===== src/rtl/hazard_pkg.sv =====
// hazard_pkg: shared constants for the hazard controller.
//   REG_W         register-number width
//   TW_DEF        default Tuse/Tnew field width
//   MULT_CYC_DEF  default multiply busy cycles
//   DIV_CYC_DEF   default divide busy cycles
//   FWD_RF        forward-select code meaning "take the register file value"
package hazard_pkg;
  localparam int REG_W        = 5;
  localparam int TW_DEF       = 2;
  localparam int MULT_CYC_DEF = 5;
  localparam int DIV_CYC_DEF  = 10;
  localparam int FWD_RF       = 0;

  function automatic int max_int(input int a, input int b);
    return (a > b) ? a : b;
  endfunction
endpackage


===== src/rtl/hazard_stage_cmp.sv =====
// hazard_stage_cmp: compares one D-stage source register against one producer stage.
// Ports:
//   i_src     D-stage source register number (rs or rt)
//   i_wr_num  producer stage destination register
//   i_wr_en   producer stage register-write enable
//   i_tnew    producer Tnew (cycles until its result exists)
//   i_tuse    consumer Tuse (cycles until D needs the operand)
//   o_match   producer writes the register D reads ($zero never matches)
//   o_ready   match and result available now (forwardable)
//   o_stall   match and result will not be ready in time
module hazard_stage_cmp
  import hazard_pkg::*;
#(
  parameter int TW = TW_DEF
) (
  input  logic [REG_W-1:0] i_src,
  input  logic [REG_W-1:0] i_wr_num,
  input  logic             i_wr_en,
  input  logic [TW-1:0]    i_tnew,
  input  logic [TW-1:0]    i_tuse,
  output logic             o_match,
  output logic             o_ready,
  output logic             o_stall
);

  assign o_match = i_wr_en && (i_wr_num == i_src) && (i_src != '0);
  assign o_ready = o_match && (i_tnew == '0);
  assign o_stall = o_match && (i_tuse < i_tnew);

endmodule


===== src/rtl/hazard_unit.sv =====
// hazard_unit: stall and forwarding control for the D stage of the five-stage pipeline.
// Optional feature macro: HAZARD_MDU_EN (multiply/divide busy tracking and MD stall).
// Ports:
//   clk, reset              clock, synchronous active-high reset (clears MDU counter)
//   d_instr                 D instruction; rs=[25:21], rt=[20:16]
//   d_tuse_rs, d_tuse_rt    Tuse of each source
//   d_is_md                 D instruction uses the MDU / HI / LO
//   wr_num, wr_en, tnew     per-stage producer info, stage 0 = E (youngest)
//   e_md_start, e_md_is_div MDU issue pulse in E and its divide qualifier
//   ifu_stall, d_reg_stall, e_reg_clr  freeze PC, freeze IF/D, bubble into D/E
//   fwd_rs, fwd_rt          forward selects: 0 = register file, i+1 = stage i
//   md_busy                 MDU counter non-zero
module hazard_unit
  import hazard_pkg::*;
#(
  parameter int NSTAGE   = 3,
  parameter int TW       = TW_DEF,
  parameter int MULT_CYC = MULT_CYC_DEF,
  parameter int DIV_CYC  = DIV_CYC_DEF,
  localparam int SW      = $clog2(NSTAGE + 1)
) (
  input  logic                    clk,
  input  logic                    reset,
  input  logic [31:0]             d_instr,
  input  logic [TW-1:0]           d_tuse_rs,
  input  logic [TW-1:0]           d_tuse_rt,
  input  logic                    d_is_md,
  input  logic [NSTAGE*REG_W-1:0] wr_num,
  input  logic [NSTAGE-1:0]       wr_en,
  input  logic [NSTAGE*TW-1:0]    tnew,
  input  logic                    e_md_start,
  input  logic                    e_md_is_div,
  output logic                    ifu_stall,
  output logic                    d_reg_stall,
  output logic                    e_reg_clr,
  output logic [SW-1:0]           fwd_rs,
  output logic [SW-1:0]           fwd_rt,
  output logic                    md_busy
);

  logic [REG_W-1:0]  w_rs;
  logic [REG_W-1:0]  w_rt;
  logic [NSTAGE-1:0] w_match_rs, w_match_rt;
  logic [NSTAGE-1:0] w_ready_rs, w_ready_rt;
  logic [NSTAGE-1:0] w_stall_rs, w_stall_rt;
  logic              w_data_stall;
  logic              w_md_stall;
  logic              w_stall;
  logic              w_unused;

  assign w_rs = d_instr[25:21];
  assign w_rt = d_instr[20:16];

  for (genvar g = 0; g < NSTAGE; g++) begin : g_stage
    hazard_stage_cmp #(.TW(TW)) u_cmp_rs (
      .i_src    (w_rs),
      .i_wr_num (wr_num[REG_W*g +: REG_W]),
      .i_wr_en  (wr_en[g]),
      .i_tnew   (tnew[TW*g +: TW]),
      .i_tuse   (d_tuse_rs),
      .o_match  (w_match_rs[g]),
      .o_ready  (w_ready_rs[g]),
      .o_stall  (w_stall_rs[g])
    );
    hazard_stage_cmp #(.TW(TW)) u_cmp_rt (
      .i_src    (w_rt),
      .i_wr_num (wr_num[REG_W*g +: REG_W]),
      .i_wr_en  (wr_en[g]),
      .i_tnew   (tnew[TW*g +: TW]),
      .i_tuse   (d_tuse_rt),
      .o_match  (w_match_rt[g]),
      .o_ready  (w_ready_rt[g]),
      .o_stall  (w_stall_rt[g])
    );
  end

  assign w_data_stall = |{w_stall_rs, w_stall_rt};

  // Scan oldest to youngest so the youngest ready producer overrides.
  always_comb begin
    fwd_rs = SW'(FWD_RF);
    fwd_rt = SW'(FWD_RF);
    for (int i = NSTAGE - 1; i >= 0; i--) begin
      if (w_ready_rs[i]) fwd_rs = SW'(i + 1);
      if (w_ready_rt[i]) fwd_rt = SW'(i + 1);
    end
  end

`ifdef HAZARD_MDU_EN
  localparam int CW = $clog2(max_int(MULT_CYC, DIV_CYC) + 1);

  logic [CW-1:0] r_md_cnt;

  // A start while already busy simply reloads; that case is illegal upstream.
  always_ff @(posedge clk) begin
    if (reset) begin
      r_md_cnt <= '0;
    end else if (e_md_start) begin
      r_md_cnt <= e_md_is_div ? CW'(DIV_CYC) : CW'(MULT_CYC);
    end else if (r_md_cnt != '0) begin
      r_md_cnt <= r_md_cnt - CW'(1);
    end
  end

  assign md_busy    = (r_md_cnt != '0);
  // The issuing cycle itself must also hold an HI/LO consumer in D.
  assign w_md_stall = d_is_md && (md_busy || e_md_start);
  assign w_unused   = ^{d_instr[31:26], d_instr[15:0], w_match_rs, w_match_rt};
`else
  assign md_busy    = 1'b0;
  assign w_md_stall = 1'b0;
  assign w_unused   = ^{clk, reset, d_is_md, e_md_start, e_md_is_div,
                        d_instr[31:26], d_instr[15:0], w_match_rs, w_match_rt};
`endif

  assign w_stall     = w_data_stall | w_md_stall;
  assign ifu_stall   = w_stall;
  assign d_reg_stall = w_stall;
  assign e_reg_clr   = w_stall;

endmodule


===== config.mk =====
export PLATFORM = asap7
export DESIGN_NAME = hazard_unit
export DESIGN_NICKNAME = d
export VERILOG_FILES = /design/src/rtl/hazard_pkg.sv /design/src/rtl/hazard_stage_cmp.sv /design/src/rtl/hazard_unit.sv
export SDC_FILE = /design/constraint.sdc
export NUM_CORES = 1
export LEC_CHECK = 0
export ABC_AREA = 1
export BUFFER_PORTS_ARGS = -buffer_cell BUFx2_ASAP7_75t_R
export CORE_ASPECT_RATIO = 0.6
export CORE_MARGIN = 1.2
export CORE_UTILIZATION = 45
export CORNER = BC
export DETAILED_ROUTE_END_ITERATION = 10
export GPL_TIMING_DRIVEN = 0
export PLACE_DENSITY = 0.82
export SYNTH_ARGS = -nofsm -noshare
export SYNTH_HDL_FRONTEND = slang
export SYNTH_SLANG_ARGS = --single-unit

===== constraint.sdc =====
# times in ps, capacitances in fF
create_clock -name vclk -period 140
set_input_delay 7 -clock vclk [all_inputs]
set_output_delay 7 -clock vclk [all_outputs]
set_load 1 [all_outputs]

# Word-level counts from Yosys, hierarchy flattened
# Cells that the tools add are included.
[totals]
inputBits = 65
elab_cells = 48
ff_bits = 0
[classes]
reduce_logical = 30
n_mux = 6
order_cmp = 6
eq_ne = 6
[ops]
columns = ["op", "count"]
rows = [
  ["$eq A5 B5 Y1", 6],
  ["$logic_and A1 B1 Y1", 24],
  ["$lt A2 B2 Y1", 6],
  ["$mux W2", 6],
  ["$reduce_bool A5 Y1", 2],
  ["$logic_not A2 Y1", 3],
  ["$reduce_or A6 Y1", 1],
]

# Depth between registers and ports, before layout
# Gate-level depths: netlist (run 1).
[depth]
word_depth = 7
depth_mapped = 9
depth_no_buf = 8

# Cells and area by module
# A second synthesis (run 1) with hierarchy kept.
[hier_totals]
hier_cells = 160
hier_area_um2 = 17.583
[modules_own_cells]
columns = ["module", "cells_per_inst", "n_inst", "area_each_um2"]
rows = [
  ["hazard_stage_cmp", 24, 6, 2.668],
  ["hazard_unit", 16, 1, 1.575],
]

# Worst setup path before layout (run 1)
# OpenSTA, ideal clock, no wires.
[synth_timing]
path_kind = "input to output"
startpoint = "in d_instr[16]"
endpoint = "out e_reg_clr"
slack_ps = 25.8
arrival_time_ps = 107.2
cell_stages = 8
required_time_ps = 133.0
path_buffers = 1
cell_sequence = "XNOR2x2 > NAND2x1 > NOR2x1 > NAND3x1 > NAND2x1 > NOR2x2 > NAND2x2 > BUFx2"
[synth_between]
elab_chain_len = 5
elab_cells_between_ends = 14
[synth_rtl]
columns = ["element", "line", "text"]
rows = [
  ["start, declared", "hazard_unit.sv:24", "input logic [31:0] d_instr,"],
  ["$eq A5 B5 Y1", "hazard_stage_cmp.sv:26", "assign o_match = i_wr_en && (i_wr_num == i_src) && (i_src != '0);"],
  ["$logic_and A1 B1 Y1 (2 in a row)", "hazard_stage_cmp.sv:26", ""],
  ["$logic_and A1 B1 Y1", "hazard_stage_cmp.sv:28", "assign o_stall = o_match && (i_tuse < i_tnew);"],
  ["$reduce_or A6 Y1 *", "hazard_unit.sv:77", "assign w_data_stall = |{w_stall_rs, w_stall_rt};"],
  ["end, declared", "hazard_unit.sv:35", "output logic e_reg_clr,"],
]
# Mark *: on every way between the ends. The rest lies on a longest branch, timed or not.

# Worst setup path in the final report (run 1)
[layout_timing]
startpoint = "in d_instr[16]"
endpoint = "out ifu_stall"
[layout_between]
elab_chain_len = 5
elab_cells_between_ends = 14
[layout_rtl]
columns = ["element", "line", "text"]
rows = [
  ["$eq A5 B5 Y1", "hazard_stage_cmp.sv:26", ""],
  ["$logic_and A1 B1 Y1 (2 in a row)", "hazard_stage_cmp.sv:26", ""],
  ["$logic_and A1 B1 Y1", "hazard_stage_cmp.sv:28", ""],
  ["$reduce_or A6 Y1 *", "hazard_unit.sv:77", ""],
  ["end, declared", "hazard_unit.sv:33", "output logic ifu_stall,"],
]
# Marked as above.

==> reports/metrics.csv, run 1 <==
metric;value;unit
synthesized net count;202;
highest-count cells in the layout ignoring fill and taps;BUFx2_ASAP7_75t_R (25), NAND2x1_ASAP7_75t_R (18), XNOR2x2_ASAP7_75t_R (16), NOR2x1_ASAP7_75t_R (16), INVx1_ASAP7_75t_R (16);
count of unresolved DRC violations after routing;0;
ports placed on the boundary;73;
internal power summed over all cells;0.114;mW
largest net degree at the start of global routing;6;
weighted congestion at the end of routability-driven global placement;0.517;
total number of nets in the final design;256;
Worst Path Required;133;ps
Tot GR Track Use;0.0652;
post-layout minimum cycle time;144;ps
number of cells produced by synthesis;137;
wire length of the first global-routing pass;597;microns
Die ar.;67.7;sq um
Routed wire per std cell;1.60;microns
post-route design area;22.2;sq um
Sw Pwr;0.0920;mW
area growth from synthesis to layout;47.9;%
Worst Hold Margin;65.9;ps
fraction of layout cells with a size suffix above 1;0.593;
Chip Height;6.87;microns
Max Freq;6950;MHz
initial detailed-routing violation count;12;
max_slew headroom;0.914;
Placement Cell Area;19.2;sq um
Yosys warning total;1;
setup repair after global routing missed its margin;yes;
Power per Cell Area;9300;nW/um^2
total vias in the final route;1278;
Worst Tran Pin Value;27.5;ps
CORE AREA;32.0;sq um
Setup Crit Path Kind;input pin to output pin;
leakage power figure;16.9;nW
Avg Inst Size Synth;0.109;sq um
Final Hold Vio Count;0;
nature of the critical path startpoint;input pin;
Reg power frac;0;
Core Util, Final;0.693;
seq_cells;0;
sequential cell area fraction in the yosys report;0;
maximum fanout along the worst path;4;
violated checks;negative setup slack;
Sequential Area;0;sq um
most common cell after layout, fill and taps aside;BUFx2_ASAP7_75t_R;
horizontal extent of the die;9.85;microns
combinational group share of total power;1.000;
Final WS setup;-3.84;ps
max-slew violations;0;
total number of placement rows;16;
category of the worst setup path capture point;output pin;
First-pass DRT Iterations;2;
PortBufs;45;
termination of the worst setup path;ifu_stall;
worst min-delay path class;input pin to output pin;
placement-stage worst setup slack;-14.5;ps
remaining global-route overflow;0;
Hold-fix buffers, CTS;0;
outcome;finished with violations;
net switching share of the total power;0.446;
via count of the first global-routing pass;1346;
routed wire length;354;microns
Max rail drop VDD;1.97;mV
Initial Utilization;0.469;
timing startpoint of the critical path;d_instr[16];
relative contribution of the clock network to total power;0;
Detail Route Antenna Nets;0;
Max-Cap Viols;0;
final cycle utilization of the critical path;1.03;
count of final setup violators;2;
post-synthesis instance area;15.0;sq um
post-layout power;0.206;mW
ANT cells;0;
per-cell via count in the routed design;5.78;
layout clock buffer count;0;
library cells used by synthesis;23;
placed wire-length estimate after detailed placement;311;microns
WP data arrival;137;ps
## cells in the mapped netlist
master / n / area share
NAND2x2_ASAP7_75t_R: 8 / 0.078
TIELOx1_ASAP7_75t_R: 1 / 0.0029
NOR2x1_ASAP7_75t_R: 17 / 0.099
AOI22x1_ASAP7_75t_R: 1 / 0.0097
OAI21x1_ASAP7_75t_R: 5 / 0.039
NAND3x1_ASAP7_75t_R: 7 / 0.075
INVx2_ASAP7_75t_R: 3 / 0.012
NOR2x2_ASAP7_75t_R: 9 / 0.088
MAJx2_ASAP7_75t_R: 4 / 0.035
AND2x2_ASAP7_75t_R: 2 / 0.012
AND3x4_ASAP7_75t_R: 1 / 0.014
BUFx2_ASAP7_75t_R: 3 / 0.015
AND3x1_ASAP7_75t_R: 2 / 0.012
INVx1_ASAP7_75t_R: 18 / 0.053
AO21x1_ASAP7_75t_R: 2 / 0.012
XNOR2x1_ASAP7_75t_R: 4 / 0.047
XOR2x2_ASAP7_75t_R: 4 / 0.043
AOI21x1_ASAP7_75t_R: 5 / 0.039
INVx3_ASAP7_75t_R: 1 / 0.0049
OA21x2_ASAP7_75t_R: 2 / 0.014
NAND2x1_ASAP7_75t_R: 20 / 0.12
OR2x2_ASAP7_75t_R: 2 / 0.012
XNOR2x2_ASAP7_75t_R: 16 / 0.17
## power groups by stage
| stage | Combinational, mW | Sequential [mW] | Clock [mW] |
|---|---|---|---|
| floorplan | 0.121 | 0 | 0 |
| global placement | 0.171 | 0 | 0 |
| detailed placement | 0.173 | 0 | 0 |
| CTS | 0.203 | 0 | 0 |
| global route | 0.214 | 0 | 0 |
| finish | 0.206 | 0 | 0 |
## critical path: stages
cell	delay, ps
BUFx12f_ASAP7_75t_R	10
XNOR2x2_ASAP7_75t_R	25
NAND2x1_ASAP7_75t_R	11
NOR2x1_ASAP7_75t_R	12
NAND3x1_ASAP7_75t_R	15
NAND2x1_ASAP7_75t_R	12
NOR2x2_ASAP7_75t_R	10
NAND2x2_ASAP7_75t_R	8
BUFx3_ASAP7_75t_R	13
BUFx3_ASAP7_75t_R	12
## worst min-delay path by stage
stage | start | end | slack, ps | cells past startpoint
final | tnew[5] | fwd_rt[1] | 66 | 5
after global routing | tnew[5] | fwd_rt[1] | 68 | 5
after CTS | d_tuse_rt[1] | d_reg_stall | 65 | 5
after detailed placement | d_tuse_rt[1] | d_reg_stall | 65 | 5
after global placement | d_tuse_rt[1] | d_reg_stall | 63 | 5
after floorplan | d_tuse_rt[1] | d_reg_stall | 34 | 3
## final cells by class
| type | count | area [sq um] |
|---|---|---|
| fill | 155 | 9.80 |
| inverter | 22 | 1.09 |
| multi-input combinational | 111 | 14.0 |
| buffer | 3 | 0.248 |
| timing repair buffer | 52 | 5.89 |
| tap | 32 | 0.933 |
| tie | 1 | 0.0437 |
## cell families (layout without fill, tap and decap cells)
group                    Yosys count  in the layout  synth area share
other                              1              1           0.00292
AND/OR/NAND/NOR                   68             68             0.505
adder cells (fa/ha/maj)            4              4            0.0350
buffers and inverters             25             77            0.0837
AO/OA/AOI/OAI                     15             15             0.113
XOR/XNOR                          24             24             0.261
## per-layer routing
metal / GRT usage / part of all wire / vias up / routed length (microns)
M6: 0 / 0 / 0 / 0
M5: 0.0261 / 0.073 / 0 / 26
M2: 0.140 / 0.38 / 650 / 136
M4: 0.0165 / 0.082 / 23 / 29
M3: 0.132 / 0.45 / 94 / 161
M7: 0 / 0 / - / 0
M1: - / - / 511 / -
## metrics by stage
stage | setup TNS, ps | std cells
final | -7.56 | 221
after global routing | -24.2 | 221
after CTS | -2.59 | 220
after detailed placement | -31.6 | 214
after global placement | -27.8 | 214
after floorplan | 0 | 137
## timing repair
| action | in CTS | in global routing |
|---|---|---|
| resized for setup | 56 | 8 |
| endpoints found under the setup margin | 3 | 6 |
| pin swaps | 40 | 11 |
| setup buffers | 6 | 1 |
| endpoints found under the hold margin | 0 | 0 |
No activity file was read; power rests on OpenSTA's default activity.
==> run 2, diff against run 1 <==
==> constraint.sdc (replaced) <==
# times in ps, capacitances in fF
create_clock -name vclk -period 140
set_input_delay 7 -clock vclk [all_inputs]
set_output_delay 7 -clock vclk [all_outputs]
set_load 5 [all_outputs]
==> run 2 against run 1 <==
Net effect:
- the flow still finishes with violations (negative setup slack)
- cell count decreased by 0.45%
- largest power group unchanged
- critical endpoint unchanged
- cell area increased by 0.59%
- clock-buffer cell count is the same
- sequential share of layout area unchanged
- wire length fell by 2.3%
- largest cell class unchanged
- critical path depth unchanged
- via count fell by 1.4%
- die area did not move
- global-route usage is 0.094 points lower
==> reports/metrics.csv, run 2 (same netlist as run 1, synthesis figures left out) <==
metric;value;unit
cell at the slowest stage of the critical path;XNOR2x2_ASAP7_75t_R;
Max-Cap Viols;0;
Worst Path Required;133;ps
M2 demand-to-capacity share in global routing;0.142;
fraction of layout cells with a size suffix above 1;0.601;
largest stage delay on the critical path;24;ps
most common cell after layout, fill and taps aside;BUFx2_ASAP7_75t_R;
Routed wire per std cell;1.57;microns
weighted congestion at the end of routability-driven global placement;0.517;
total number of nets in the final design;255;
total M4 wirelength after detailed routing;29;microns
First-pass DRT Iterations;4;
Tot GR Track Use;0.0643;
area growth from synthesis to layout;48.7;%
Die ar.;67.7;sq um
category of the worst setup path capture point;output pin;
non-filler cells, final;220;
cell depth of the worst min-delay path;5;
sum of routed wire segments on M2;136;microns
remaining global-route overflow;0;
violated checks;negative setup slack;
placement-stage worst setup slack;-20.6;ps
total number of placement rows;16;
nature of the critical path startpoint;input pin;
count of final setup violators;3;
maximum fanout along the worst path;3;
layout clock buffer count;0;
outcome;finished with violations;
post-route design area;22.3;sq um
Final WS setup;-5.35;ps
sink of the worst hold path;fwd_rt[1];
via count of the first global-routing pass;1331;
routed wire length;346;microns
highest-count cells in the layout ignoring fill and taps;BUFx2_ASAP7_75t_R (24), NAND2x1_ASAP7_75t_R (18), XNOR2x2_ASAP7_75t_R (16), NOR2x1_ASAP7_75t_R (16), INVx1_ASAP7_75t_R (14);
Max rail drop VDD;2.02;mV
placed insts;214;
Top cell by count, worst path;NAND2x1_ASAP7_75t_R;
Final Hold Vio Count;0;
initial detailed-routing violation count;7;
Worst Hold Launch;tnew[5];
max-slew violations;0;
per-cell via count in the routed design;5.73;
WP data arrival;138;ps
Sequential Area;0;sq um
M4 track demand over resource;0.0154;
Core Util, Final;0.698;
ports placed on the boundary;73;
count of fill cells added during filler insertion;141;
ANT cells;0;
M3 wirelength from detailed routing;151;microns
Placement Cell Area;19.2;sq um
CORE AREA;32.0;sq um
setup repair after global routing missed its margin;yes;
Most Used Layer, Global Route;M2;
Detail Route Antenna Nets;0;
CP cell instances;BUFx4f -> XNOR2x2 -> NAND2x1 -> NOR2x1 -> NAND3x1 -> NAND2x1 -> NOR2x2 -> NAND2x2 -> BUFx3 -> BUFx6f;
PortBufs;45;
Chip Height;6.87;microns
footprint of the multi-input gates;14.0;sq um
worst min-delay path class;input pin to output pin;
horizontal extent of the die;9.85;microns
Setup Crit Path Kind;input pin to output pin;
final cycle utilization of the critical path;1.04;
leakage power figure;17.2;nW
post-layout minimum cycle time;145;ps
Global Route M3 Usage;0.126;
Power per Cell Area;9470;nW/um^2
count of unresolved DRC violations after routing;0;
total negative slack;-10.7;ps
Hold-fix buffers, CTS;0;
wire length of the first global-routing pass;587;microns
total vias in the final route;1260;
Initial Utilization;0.469;
Max Freq;6880;MHz
max_slew headroom;0.913;
Worst Tran Pin Value;27.7;ps
largest net degree at the start of global routing;6;
seq_cells;0;
placed wire-length estimate after detailed placement;311;microns
==> run 2: cell count changes in the layout (fill, tap and decap cells not counted) <==
cell,previous run,this run
BUFx3_ASAP7_75t_R,15,12
INVx1_ASAP7_75t_R,16,14
INVx4_ASAP7_75t_R,1,0
BUFx6f_ASAP7_75t_R,3,5
BUFx2_ASAP7_75t_R,25,24
BUFx4f_ASAP7_75t_R,4,5
INVx2_ASAP7_75t_R,4,5
INVx3_ASAP7_75t_R,1,2
INVx5_ASAP7_75t_R,0,1
==> run 2: how the worst max path moves through the flow <==
stage                      to  slack (ps)  depth (start not counted)         from
finish              ifu_stall          -5                         10    wr_num[5]
global route        e_reg_clr         -10                         10  d_instr[18]
CTS                 e_reg_clr          -4                         10  d_instr[21]
detailed placement  e_reg_clr         -21                         10  d_instr[17]
global placement    e_reg_clr         -19                         10  d_instr[17]
floorplan           e_reg_clr          13                          8  d_instr[16]
==> run 2: critical path: cells and delay by family <==
kind,cells,cell delay (ps)
xor gates and xnor gates,1,24
buffers and inverters,3,37
and+or+nand+nor,6,68
==> run 2: power by group <==
| part | internal [mW] | switching (mW) |
|---|---|---|
| Combinational | 0.115 | 0.0961 |
| Sequential | 0 | 0 |
| Clock | 0 | 0 |
==> run 2: per-stage QoR <==
step                power, mW  hold WS [ps]
floorplan               0.125          38.8
CTS                     0.208          70.0
detailed placement      0.177          71.2
global placement        0.175          69.2
global route            0.219          72.9
finish                  0.211          70.5
==> run 2: final cells by class <==
type / instances / share of cell area
Multi-Input combinational cell: 111 / 0.626
Timing Repair Buffer: 51 / 0.267
Buffer: 3 / 0.0111
Inverter: 22 / 0.0517
Tie cell: 1 / 0.00196
Tap cell: 32 / 0.0419
==> run 2: metal layers <==
metal  part of all wire  vias to the layer above
M2                 0.39                      640
M1                    -                      510
M3                 0.44                       83
M6                    0                        0
M7                    0                        -
M4                0.084                       27
M5                0.081                        0
==> run 2: repair_timing <==
item                                    in CTS  in global routing
pin swaps                                   42                 20
endpoints found under the setup margin       7                  6
resized for setup                           68                  5
hold endpoints to repair                     0                  0
setup buffers                                5                  1
